## config.mk

```make
export PLATFORM = ihp-sg13g2
export DESIGN_NAME = ahb_master_arbiter
export DESIGN_NICKNAME = d
export VERILOG_FILES = /design/src/rtl/ahb_master_arbiter.sv
export SDC_FILE = /design/constraint.sdc
export NUM_CORES = 1
export LEC_CHECK = 0
export ABC_AREA = 1
export BUFFER_PORTS_ARGS = -buffer_cell sg13g2_buf_1
export CAP_MARGIN = 20
export CORE_AREA = 20 20 83 86
export DETAILED_ROUTE_END_ITERATION = 8
export DIE_AREA = 0 0 103 106
export MAX_ROUTING_LAYER = Metal4
export REMOVE_ABC_BUFFERS = 1
export SYNTH_ARGS = -nofsm -noshare
export SYNTH_HDL_FRONTEND = slang
export SYNTH_SLANG_ARGS = --single-unit
```

## constraint.sdc

```tcl
create_clock -name HCLK -period 1.45 [get_ports HCLK]
set_input_delay 0.29 -clock HCLK [delete_from_list [all_inputs] [get_ports HCLK]]
set_output_delay 0.29 -clock HCLK [all_outputs]
set_load 0.1 [all_outputs]
```

## src/rtl/ahb_master_arbiter.sv

```systemverilog
// ahb_master_arbiter: N-master HREADY grantor, one outstanding NONSEQ per master, fixed-priority or
// round-robin. Define AHB_ARB_TIMEOUT_EN to add the grant watchdog and its timeout_err pulse.
module ahb_master_arbiter #(
  parameter int NUM_MASTERS    = 3,
  parameter int ARB_MODE       = 0,
  parameter int TIMEOUT_CYCLES = 256,
  parameter int IDX_W          = $clog2(NUM_MASTERS)
) (
  input  logic                     HCLK,
  input  logic                     HRESET,
  input  logic [2*NUM_MASTERS-1:0] HTRANS,
  input  logic [NUM_MASTERS-1:0]   slave_done,
  output logic [NUM_MASTERS-1:0]   HREADY,
  output logic                     grant_valid,
  output logic [IDX_W-1:0]         grant_idx,
  output logic                     timeout_err,
  output logic                     o_dbg_state
);

  localparam logic [1:0] NONSEQ = 2'b10;

  typedef enum logic {S_IDLE = 1'b0, S_GRANT = 1'b1} state_t;

  state_t                 r_state, w_state_nxt;
  logic [NUM_MASTERS-1:0] r_pend, w_pend_nxt;
  logic [NUM_MASTERS-1:0] r_hready, w_hready_nxt;
  logic [IDX_W-1:0]       r_owner, w_owner_nxt;
  logic [IDX_W-1:0]       r_rr_last, w_rr_last_nxt;
  logic [IDX_W-1:0]       w_arb_idx, w_hi_idx, w_lo_idx;
  logic                   w_hi_found;
  logic                   r_timeout;
  logic                   w_owner_done, w_wd_expire, w_release, w_timeout;

  // Handshake: grant_valid high means HREADY holds exactly the owner's bit and grant_idx names it;
  // the grant ends only on the edge that samples slave_done[owner] (or a watchdog expiry).

  always_comb begin
    w_owner_done = 1'b0;
    for (int m = 0; m < NUM_MASTERS; m++) begin
      if (r_owner == IDX_W'(m)) w_owner_done = slave_done[m];
    end
  end

`ifdef AHB_ARB_TIMEOUT_EN
  localparam int WD_W = $clog2(TIMEOUT_CYCLES + 1);

  logic [WD_W-1:0] r_wd_cnt;

  // Held at zero while idle, so the first grant cycle always sees a count of zero.
  always_ff @(posedge HCLK or posedge HRESET) begin
    if (HRESET)                  r_wd_cnt <= '0;
    else if (r_state == S_GRANT) r_wd_cnt <= r_wd_cnt + 1'b1;
    else                         r_wd_cnt <= '0;
  end

  assign w_wd_expire = (r_state == S_GRANT) && (r_wd_cnt == WD_W'(TIMEOUT_CYCLES - 1));
`else
  logic w_unused_timeout_cfg;
  assign w_unused_timeout_cfg = ^TIMEOUT_CYCLES;
  assign w_wd_expire          = 1'b0;
`endif

  // A real completion outranks a coincident watchdog expiry.
  always_comb begin
    w_release = 1'b0;
    w_timeout = 1'b0;
    if (r_state == S_GRANT) begin
      if (w_owner_done) begin
        w_release = 1'b1;
      end else if (w_wd_expire) begin
        w_release = 1'b1;
        w_timeout = 1'b1;
      end
    end
  end

  // Descending scan leaves the lowest matching index; round-robin prefers indices above rr_last.
  always_comb begin
    w_hi_found = 1'b0;
    w_hi_idx   = '0;
    w_lo_idx   = '0;
    for (int m = NUM_MASTERS - 1; m >= 0; m--) begin
      if (r_pend[m]) begin
        if ((ARB_MODE == 1) && (IDX_W'(m) > r_rr_last)) begin
          w_hi_found = 1'b1;
          w_hi_idx   = IDX_W'(m);
        end else begin
          w_lo_idx = IDX_W'(m);
        end
      end
    end
    w_arb_idx = w_hi_found ? w_hi_idx : w_lo_idx;
  end

  always_comb begin
    w_pend_nxt = r_pend;
    for (int m = 0; m < NUM_MASTERS; m++) begin
      if (w_release && (r_owner == IDX_W'(m))) w_pend_nxt[m] = 1'b0;
      else if ((HTRANS[2*m +: 2] == NONSEQ) && !r_pend[m]) w_pend_nxt[m] = 1'b1;
    end
  end

  always_comb begin
    w_state_nxt   = r_state;
    w_owner_nxt   = r_owner;
    w_hready_nxt  = r_hready;
    w_rr_last_nxt = r_rr_last;
    case (r_state)
      S_IDLE: begin
        if (|r_pend) begin
          w_state_nxt  = S_GRANT;
          w_owner_nxt  = w_arb_idx;
          w_hready_nxt = NUM_MASTERS'(1) << w_arb_idx;
        end
      end
      S_GRANT: begin
        if (w_release) begin
          w_state_nxt   = S_IDLE;
          w_owner_nxt   = '0;
          w_hready_nxt  = '0;
          w_rr_last_nxt = r_owner;
        end
      end
      default: w_state_nxt = S_IDLE;
    endcase
  end

  always_ff @(posedge HCLK or posedge HRESET) begin
    if (HRESET) begin
      r_state   <= S_IDLE;
      r_pend    <= '0;
      r_hready  <= '0;
      r_owner   <= '0;
      r_rr_last <= IDX_W'(NUM_MASTERS - 1);
      r_timeout <= 1'b0;
    end else begin
      r_state   <= w_state_nxt;
      r_pend    <= w_pend_nxt;
      r_hready  <= w_hready_nxt;
      r_owner   <= w_owner_nxt;
      r_rr_last <= w_rr_last_nxt;
      r_timeout <= w_timeout;
    end
  end

  assign HREADY      = r_hready;
  assign grant_valid = (r_state == S_GRANT);
  assign grant_idx   = r_owner;
  assign timeout_err = r_timeout;
  assign o_dbg_state = (r_state == S_GRANT);

endmodule

```

==> results.txt, run 1 <==
----------------------------------------------------
[Worst setup path]
  Arrival time at the worst endpoint ... 0.79 ns
  Cell-by-cell listing of the critical path ... buf_1
  Critical path capture point type ... output port
  CP Buf/Inv Count ... 1
  Cell with the largest stage delay on the worst path ... sg13g2_buf_1
  Critical path start-end classification ... flop to output port
  Startpoint class of the critical path ... flop
  Worst-path fanout max ... 7
  Stage delay of the slowest cell on the critical path ... 0.38 ns
  Data required, critical path ... 1.16 ns
  Family with the most delay on the worst path ... buffers and inverters

[Final layout]
  Final core utilization ... 21.9%
  Most frequent cells in the layout ... 17 x sg13g2_buf_1, 7 x sg13g2_dfrbpq_1, 7 x sg13g2_nand2_1, 7 x sg13g2_nand3_1, 5 x sg13g2_inv_1
  Final Non-Filler Cells ... 65
  Most common library cell in the layout ignoring fill and taps ... sg13g2_buf_1
  Area overhead of the layout relative to synthesis ... 18.2%
  Final Net Count ... 77
  Antenna fix cells ... 0
  Ratio of cells with drive above 1 in the final layout ... 13.8%
  Final non-filler cell area ... 826 um^2

[Outcome]
  Result of the run ... finished clean

[Clock tree]
  Htree depth ... 1
  Number of buffers added by the clock tree synthesis step ... 3
  Clock tree from TritonCTS ... built
  Latest clock arrival within the worst-skew pair ... 0.15 ns
  Buffer depth of the longest clock path ... 2
  Buffer count from post-CTS setup fixing ... 0
  Clock-pin slew on the worst setup and hold paths ... 0.05 ns
  CTS Hold Buffers Added ... 0
  Number of clock sinks ... 7
  Resized cells post-CTS ... 0
  Clk root buf ... sg13g2_buf_2

[STA]
  Minimum clock period ... 1.08 ns
  Setup repair after global routing missed its margin ... no
  Final count of pins violating max slew ... 0
  Tightest hold margin ... 0.295 ns
  Number of hold violations in the final report ... 0
  Slew of the pin with the lowest slew margin ... 0.422 ns
  Share of the clock period used by the worst path ... 74.6%
  Relative slew slack ... 83.2%
  Setup WS post-layout ... 0.368 ns
  Maximum frequency from static timing analysis ... 924 MHz
  Final clock skew ... 0.00189 ns
  Setup violation total in the final timing report ... 0
  Max-fanout violation count ... 0
  Final-layout setup total negative slack ... 0 ns

[Pwr]
  Pwr Total ... 338 uW
  Static power due to leakage ... 186 nW
  Total power per unit cell area ... 409 nW/um^2
  Largest voltage drop on the vdd net ... 1.06 mV

[Drt]
  Total Metal4 wirelength after detailed routing ... 5 um
  Antenna violation net count after detailed routing ... 0
  Iteration count of the initial detailed-routing pass ... 2
  Total routed wire length on the Metal2 layer ... 585 um
  Vias ... 328
  Total Routed Length ... 1.45 mm
  Post-detailed-route wirelength per cell ... 22.2 um
  Count of unresolved DRC violations after routing ... 0
  Starting DRT DRC Count ... 14
  Via count normalized by instance count ... 5.05
  Metal3 Wirelength ... 854 um

[Yosys]
  Top cell type by total area after synthesis ... sg13g2_dfrbpq_1
  Area share of the leading cell type in the synthesized netlist ... 49.1%
  Sequential share of the synthesized area ... 49.1%
  Largest cells by area after synthesis ... sg13g2_dfrbpq_1 49%, sg13g2_nand3_1 9.1%, sg13g2_nand2_1 7.3%
  FF+latch count, synth ... 7
  Mean Syn Cell Area ... 14.6 um^2
  Count of mapped cells out of synthesis ... 48
  Synth unique cells ... 16
  Warnings, synthesis ... 1
  Netlist Area Pre-Place ... 699 um^2

[Global routing]
  Maximum number of pins on one net before global-route repair ... 8
  Grt ovf ... 0
  Number of antenna violations at the first check in global routing ... 0
  Wire length of the first global-routing pass ... 2.40 mm
  Via count of the first global-routing pass ... 374
  GRT Resource Usage Total ... 3.05%

[Place]
  HPWL after detailed placement ... 1.18 mm
  Total cell area at the placement stage ... 793 um^2
  Post-placement worst setup slack ... 0.535 ns
  Routability congestion estimate from global placement ... 0.695
  Cell count after placement ... 61
  I/O Buffers ... 17

[Flow run]
  Max Cap Violations ... 0

[Die]
  Top-level I/O count ... 19
  Placeable core region ... 3770 um^2
  Vertical die dimension ... 106 um
  Die width ... 103 um
  Number of tap cells added at floorplan ... 0
  Starting density of the core ... 18.5%
  Row count ... 16
  Die outline area ... 10900 um^2

[Min path]
  HP Class ... flop to flop

----------------------------------------------------
==> final cells by class <==
class | count | area (um^2)
Clock inverter | 1 | 5.44
Timing Repair Buffer | 17 | 123
Fill cell | 281 | 2950
Sequential cell | 7 | 343
Multi-Input combinational cell | 29 | 254
Inverter | 7 | 65.3
Tie cell | 1 | 7.26
Clock buffer | 3 | 27.2
==> worst min-delay path, stage by stage (launching register included) <==
cell	delay [ns]
sg13g2_dfrbpq_1	0.18
sg13g2_nand3_1	0.04
sg13g2_nand2_1	0.04
==> path summary, 6_finish.rpt <==
path	to	start	slack (ns)	depth (start not counted)
setup / recovery	grant_idx[0]	grant_idx[0]	0.37	1
hold / removal	HREADY[0]	HREADY[0]	0.30	2
setup reg to reg	r_pend[1]	grant_idx[0]	0.66	6
hold reg to reg	HREADY[0]	HREADY[0]	0.30	2
max in group asynchronous	HREADY[0]	HRESET	0.93	2
min in group asynchronous	r_pend[0]	HRESET	0.49	2
==> synth_stat cells <==
cell             n
sg13g2_a21oi_1   3
sg13g2_buf_1     4
sg13g2_dfrbpq_1  7
sg13g2_inv_1     4
sg13g2_inv_2     1
sg13g2_inv_8     2
sg13g2_nand2_1   7
sg13g2_nand2_2   2
sg13g2_nand2b_1  3
sg13g2_nand3_1   7
sg13g2_nand4_1   1
sg13g2_nor2_1    2
sg13g2_nor2_2    1
sg13g2_nor2b_1   1
sg13g2_o21ai_1   2
sg13g2_tielo     1
==> metal layers <==
layer	vias to the layer above	share of wire, %	track usage (%)
Metal1	185	-	-
Metal2	141	40	4.41
Metal3	2	59	4.25
Metal4	0	0.35	0
Metal5	-	0	-
==> power breakdown <==
| group | switching [mW] | internal (mW) | total (mW) |
|---|---|---|---|
| combinational | 0.0101 | 0.00574 | 0.0158 |
| sequential | 0 | 0.232 | 0.232 |
| clock | 0.0468 | 0.0429 | 0.0899 |
| total | 0.0569 | 0.281 | 0.338 |
==> cells by family (layout without fill, tap and decap cells) <==
| family | count (synthesis) | count (layout) | share of synthesized area (%) |
|---|---|---|---|
| flops | 7 | 7 | 49.1 |
| simple gates | 24 | 24 | 29.9 |
| buf+inv | 11 | 28 | 13.5 |
| other cells | 1 | 1 | 1.04 |
| compound gates | 5 | 5 | 6.49 |
==> registers in the layout, indices dropped and copies added, names as in the netlist <==
register / cells
HREADY: 2
grant_valid: 1
grant_idx: 1
r_pend: 3
No activity file was read; power rests on OpenSTA's default activity.
==> run 2: changes to the inputs <==
clock period = 1.08 ns   (was 1.45 ns; I/O delays follow)
==> run 2 against run 1 <==
- register-to-register slack got worse by 0.42 ns
- utilization rose by 0.34 points
- critical path depth did not move
- combinational power rose by 34%
==> results.txt, run 2 (synthesized netlist as in run 1, its figures left out) <==
----------------------------------------------------
[Outcome]
  Result of the run ... finished clean

[Drt]
  Via count normalized by instance count ... 5.08
  Post-detailed-route wirelength per cell ... 22.4 um
  Total Routed Length ... 1.45 mm
  Vias ... 330
  Antenna violation net count after detailed routing ... 0
  Count of unresolved DRC violations after routing ... 0
  Iteration count of the initial detailed-routing pass ... 4
  Starting DRT DRC Count ... 10

[Pwr]
  Total power per unit cell area ... 537 nW/um^2
  Pwr Total ... 450 uW
  Static power due to leakage ... 183 nW
  Largest voltage drop on the vdd net ... 1.19 mV

[Clock tree]
  Buffer count from post-CTS setup fixing ... 0
  Number of clock sinks ... 7
  Clock-pin slew on the worst setup and hold paths ... 0.05 ns
  Resized cells post-CTS ... 0
  Htree depth ... 1
  Buffer depth of the longest clock path ... 2
  Latest clock arrival within the worst-skew pair ... 0.15 ns
  Clk root buf ... sg13g2_buf_2
  CTS Hold Buffers Added ... 0
  Clock tree from TritonCTS ... built
  Number of buffers added by the clock tree synthesis step ... 3

[Global routing]
  Grt ovf ... 0
  Number of antenna violations at the first check in global routing ... 0
  GRT Resource Usage Total ... 2.92%
  Maximum number of pins on one net before global-route repair ... 8
  Wire length of the first global-routing pass ... 2.31 mm
  Via count of the first global-routing pass ... 347

[Die]
  Top-level I/O count ... 19
  Number of tap cells added at floorplan ... 0
  Row count ... 16
  Starting density of the core ... 18.5%
  Die outline area ... 10900 um^2
  Die width ... 103 um
  Placeable core region ... 3770 um^2
  Vertical die dimension ... 106 um

[STA]
  Setup repair after global routing missed its margin ... no
  Slew of the pin with the lowest slew margin ... 0.217 ns
  Final clock skew ... 0.000250 ns
  Number of hold violations in the final report ... 0
  Maximum frequency from static timing analysis ... 1120 MHz
  Share of the clock period used by the worst path ... 82.7%
  Final count of pins violating max slew ... 0
  Max-fanout violation count ... 0
  Minimum clock period ... 0.893 ns
  Setup violation total in the final timing report ... 0
  Relative slew slack ... 91.3%

[Final layout]
  Largest Register ... r_pend
  Final Non-Filler Cells ... 65
  Footprint of the flip-flops and latches ... 343 um^2
  Final Net Count ... 77
  Fillers ... 290
  Ratio of cells with drive above 1 in the final layout ... 24.6%
  Antenna fix cells ... 0
  Most frequent cells in the layout ... 10 x sg13g2_buf_2, 10 x sg13g2_buf_1, 7 x sg13g2_dfrbpq_1, 7 x sg13g2_nand2_1, 7 x sg13g2_nand3_1
  Number of flip-flops under the largest register name ... 3
  Area overhead of the layout relative to synthesis ... 20.0%
  Final non-filler cell area ... 838 um^2
  Multi-input combinational cell area ... 254 um^2

[Min path]
  HP Class ... primary input to flop

[Worst setup path]
  Register-to-Register Path Depth ... 6
  Critical path start-end classification ... flop to output port
  Startpoint class of the critical path ... flop
  Cell with the largest stage delay on the worst path ... sg13g2_dfrbpq_1
  Worst reg2reg setup slack ... 0.24 ns
  Stage delay of the slowest cell on the critical path ... 0.27 ns
  Cell-by-cell listing of the critical path ... buf_2
  Family with the most delay on the worst path ... flip-flops
  Endpoint of the worst register-to-register path ... r_pend[1]
  Critical path capture point type ... output port
  Path length in cells of the critical path ... 1
  CP Buf/Inv Count ... 1
  Worst flop-to-flop path startpoint ... HREADY[2]
  Worst-path fanout max ... 7
  Data required, critical path ... 0.86 ns
  Arrival time at the worst endpoint ... 0.68 ns
  Launching instance or port of the critical path ... HREADY[2]
  Crit path capture ... grant_idx[1]

[Place]
  Routability congestion estimate from global placement ... 0.665
  Total cell area at the placement stage ... 806 um^2
  I/O Buffers ... 17
  Cell count after placement ... 61

[Flow run]
  Max Cap Violations ... 0

----------------------------------------------------
## run 2: worst min path at each step
stage,from,endpoint,slack [ns],cells after the start
5_1_grt,HTRANS[5],r_pend[2],0.24,3
3_3_place_gp,HREADY[0],HREADY[0],0.29,2
2_1_floorplan,r_pend[2],r_pend[2],0.28,2
6_report,HTRANS[5],r_pend[2],0.24,3
4_1_cts,HTRANS[5],r_pend[2],0.23,3
3_5_place_dp,HREADY[0],HREADY[0],0.29,2
## run 2: tightest hold or removal path: cells and delay by family
family | cells | cell delay (ns)
buffers and inverters | 1 | 0.05
AOI/OAI and AO/OA | 1 | 0.05
and+or+nand+nor | 1 | 0.04
## run 2: metal layers
metal	GRT usage, %	share of wire, %	wire length, um	up-vias
Metal1	-	-	-	186
Metal2	3.82	40	576	142
Metal3	4.38	60	870	2
Metal4	0	0.41	6	0
Metal5	-	0	0	-
## run 2: power breakdown
group | internal (mW) | total, mW | switching, mW
Sequential | 0.312 | 0.312 | 0
Combinational | 0.00771 | 0.0211 | 0.0134
Clock | 0.0576 | 0.118 | 0.0599
Total | 0.377 | 0.450 | 0.0733
## run 2: area by class of cell
cell class | instances | share of cell area (%)
multi-input combinational | 29 | 30.3
clock inverter | 1 | 0.649
tie | 1 | 0.866
sequential | 7 | 40.9
timing repair buffer | 17 | 16.2
clock buffer | 3 | 3.25
inverter | 7 | 7.79
## run 2: through the flow
stage	setup TNS, ns	util [%]	hold WS [ns]	setup WS, ns
2_1_floorplan	-2.19	-	0.278	-0.345
3_3_place_gp	0	21.3	0.288	0.285
3_5_place_dp	0	21.3	0.286	0.258
4_1_cts	0	22.2	0.234	0.173
5_1_grt	0	22.2	0.240	0.136
6_report	0	22.2	0.237	0.187
==> run 3: changes to the inputs <==
ABC_AREA = 0   (was 1)
clock period = 0.8 ns   (was 1.08 ns; I/O delays follow)
==> run 3 against run 2 <==
- first-iteration DRC count grew to 3.5 times the previous value
- highest routed layer unchanged
- sequential share of layout area down 4.7 points
- combinational power up 55%
- largest power group unchanged
==> results.txt, run 3 <==
----------------------------------------------------
[Yosys]
  Sequential share of the synthesized area ... 47.9%
  Share of the synthesized area in compound gates (AO/OA/AOI/OAI) ... 15.9%
  Largest cells by area after synthesis ... sg13g2_dfrbpq_1 48%, sg13g2_a21oi_1 7.6%, sg13g2_mux2_1 5.1%
  Mean Syn Cell Area ... 14.9 um^2
  Synthesized-area fraction occupied by xor and xnor cells ... 0%
  Multiplexer area fraction after synthesis ... 5.06%
  Main combinational cell family by area after synthesis ... simple AND/OR/NAND/NOR gates
  Count of mapped cells out of synthesis ... 48
  FF+latch count, synth ... 7
  Leading cell types by count after synthesis ... 7 x sg13g2_dfrbpq_1, 6 x sg13g2_a21oi_1, 6 x sg13g2_inv_1, 4 x sg13g2_buf_1, 4 x sg13g2_nand2b_1
  Top cell type by total area after synthesis ... sg13g2_dfrbpq_1
  Area share of the leading cell type in the synthesized netlist ... 47.9%
  Share of synthesized cell area in and, or, nand and nor gates ... 18.2%
  Synth unique cells ... 16
  Main synth FF type ... sg13g2_dfrbpq_1
  Netlist Area Pre-Place ... 717 um^2
  Most used standard cell by instance count after synthesis ... sg13g2_dfrbpq_1
  Warnings, synthesis ... 1

[Global routing]
  Maximum number of pins on one net before global-route repair ... 9
  GRT Resource Usage Total ... 3.07%
  Via count of the first global-routing pass ... 368
  Grt ovf ... 0
  Wire length of the first global-routing pass ... 2.45 mm
  Number of antenna violations at the first check in global routing ... 0

[Final layout]
  Final core utilization ... 25.5%
  Largest Register ... r_pend
  Fillers ... 271
  Number of flip-flops under the largest register name ... 3
  Antenna fix cells ... 0
  Final Net Count ... 79
  Most common library cell in the layout ignoring fill and taps ... sg13g2_buf_1
  Ratio of cells with drive above 1 in the final layout ... 22.4%
  Most frequent cells in the layout ... 11 x sg13g2_buf_1, 7 x sg13g2_inv_1, 6 x sg13g2_a21oi_1, 6 x sg13g2_buf_8
  Area overhead of the layout relative to synthesis ... 34.2%

[Clock tree]
  Number of clock sinks ... 7
  Number of buffers added by the clock tree synthesis step ... 3
  Clk root buf ... sg13g2_buf_2
  Buffer depth of the longest clock path ... 2
  CTS Hold Buffers Added ... 0
  Latest clock arrival within the worst-skew pair ... 0.15 ns
  Htree depth ... 1
  Clock tree from TritonCTS ... built
  Clock-pin slew on the worst setup and hold paths ... 0.05 ns

[Drt]
  Post-detailed-route wirelength per cell ... 24.4 um
  Via count normalized by instance count ... 5.25
  Iteration count of the initial detailed-routing pass ... 2
  Starting DRT DRC Count ... 35
  Total Routed Length ... 1.63 mm
  Count of unresolved DRC violations after routing ... 0
  Antenna violation net count after detailed routing ... 0
  Vias ... 352

[STA]
  Number of hold violations in the final report ... 0
  Slew of the pin with the lowest slew margin ... 0.193 ns
  Share of the clock period used by the worst path ... 95.1%
  Setup WS post-layout ... 0.0389 ns
  Max-fanout violation count ... 0
  Minimum clock period ... 0.761 ns
  Tightest hold margin ... 0.195 ns
  Setup violation total in the final timing report ... 0
  Relative slew slack ... 92.3%
  Final clock skew ... 0.00415 ns
  Maximum frequency from static timing analysis ... 1310 MHz
  Final count of pins violating max slew ... 0

[Worst setup path]
  Worst flop-to-flop path startpoint ... grant_idx[0]
  Stage delay of the slowest cell on the critical path ... 0.23 ns
  Worst-path fanout max ... 8
  Cell-by-cell listing of the critical path ... buf_2 -> buf_8
  Family with the most delay on the worst path ... flip-flops
  CP Buf/Inv Count ... 2
  Data required, critical path ... 0.64 ns
  Cell with the largest stage delay on the worst path ... sg13g2_dfrbpq_2
  Critical path capture point type ... output port
  Launching instance or port of the critical path ... grant_valid
  Critical path start-end classification ... flop to output port
  Arrival time at the worst endpoint ... 0.60 ns
  Startpoint class of the critical path ... flop

[Die]
  Vertical die dimension ... 106 um
  Starting density of the core ... 19.0%
  Row count ... 16
  Placeable core region ... 3770 um^2
  Top-level I/O count ... 19
  Die outline area ... 10900 um^2
  Number of tap cells added at floorplan ... 0
  Die width ... 103 um

[Flow run]
  Max Cap Violations ... 0

[Pwr]
  Total power per unit cell area ... 638 nW/um^2
  Largest voltage drop on the vdd net ... 2.71 mV
  Static power due to leakage ... 180 nW
  Pwr Total ... 614 uW

[Min path]
  HP Start ... HTRANS[5]
  HP Class ... primary input to flop

[Place]
  HPWL after detailed placement ... 1.33 mm
  I/O Buffers ... 17
  Routability congestion estimate from global placement ... 0.666
  Post-placement worst setup slack ... 0.106 ns

[Outcome]
  Result of the run ... finished clean

----------------------------------------------------
-- run 3: cell types whose count changed in the layout (fill, tap and decap cells not counted), moves of 3 or more --
cell,previous run,this run
sg13g2_a22oi_1,0,3
sg13g2_a21oi_1,3,6
sg13g2_buf_8,0,6
sg13g2_buf_2,10,4
sg13g2_dfrbpq_2,0,3
sg13g2_dfrbpq_1,7,4
sg13g2_nand2_1,7,2
sg13g2_nand3_1,7,0
-- run 3: cell families (layout without fill, tap and decap cells) --
family / Yosys count / in the layout
multiplexers: 2 / 2
flip-flops: 7 / 7
buffers and inverters: 11 / 30
AO/OA/AOI/OAI: 12 / 12
other: 1 / 1
AND/OR/NAND/NOR: 15 / 15
-- run 3: report_power, final --
group          switching, mW  internal [mW]
registers        0.000000163          0.422
clock network         0.0813         0.0778
logic                 0.0199         0.0128
-- run 3: area by class of cell --
class	instances	area, um^2	share of cell area, %
flip-flops and latches	7	348	36.2
multi-input cells	29	281	29.2
clock inverters	1	5.44	0.566
clock buffers	3	27.2	2.83
inverters	6	32.7	3.40
repair buffers	20	259	27.0
tie cells	1	7.26	0.755
-- run 3: layer usage --
| layer | GRT usage, % | routed length, um | vias up |
|---|---|---|---|
| Metal1 | - | - | 196 |
| Metal2 | 4.87 | 739 | 154 |
| Metal3 | 3.98 | 885 | 2 |
| Metal4 | 0 | 7 | 0 |
| Metal5 | - | 0 | - |
-- run 3: stage by stage --
stage / TNS, ns / cells / area, um^2
5_1_grt: -0.00141 / 67 / 962
3_3_place_gp: 0 / 64 / 905
2_1_floorplan: -4.18 / 43 / 664
3_5_place_dp: 0 / 64 / 905
4_1_cts: -0.0322 / 67 / 933
6_report: 0 / 67 / 962
-- run 3: timing repair --
action                     in CTS  in global routing
setup buffers                   0                  0
setup endpoints to repair       4                  5
gates resized for setup         1                  6
hold endpoints to repair        0                  0
-- run 3: worst paths after layout --
path                               end  slack (ns)  depth (start not counted)
max                        grant_valid        0.04                          2
min                          r_pend[2]        0.19                          3
max reg2reg                  HREADY[0]        0.10                          3
min reg2reg                  HREADY[0]        0.32                          2
max in group asynchronous    r_pend[1]        0.41                          2
min in group asynchronous  grant_valid        0.36                          2
-- run 3: tightest hold or removal path, delay by kind of cell --
| family | cells | cell delay (ns) |
|---|---|---|
| buffers and inverters | 1 | 0.05 |
| AO/OA/AOI/OAI | 1 | 0.06 |
| AND/OR/NAND/NOR | 1 | 0.04 |
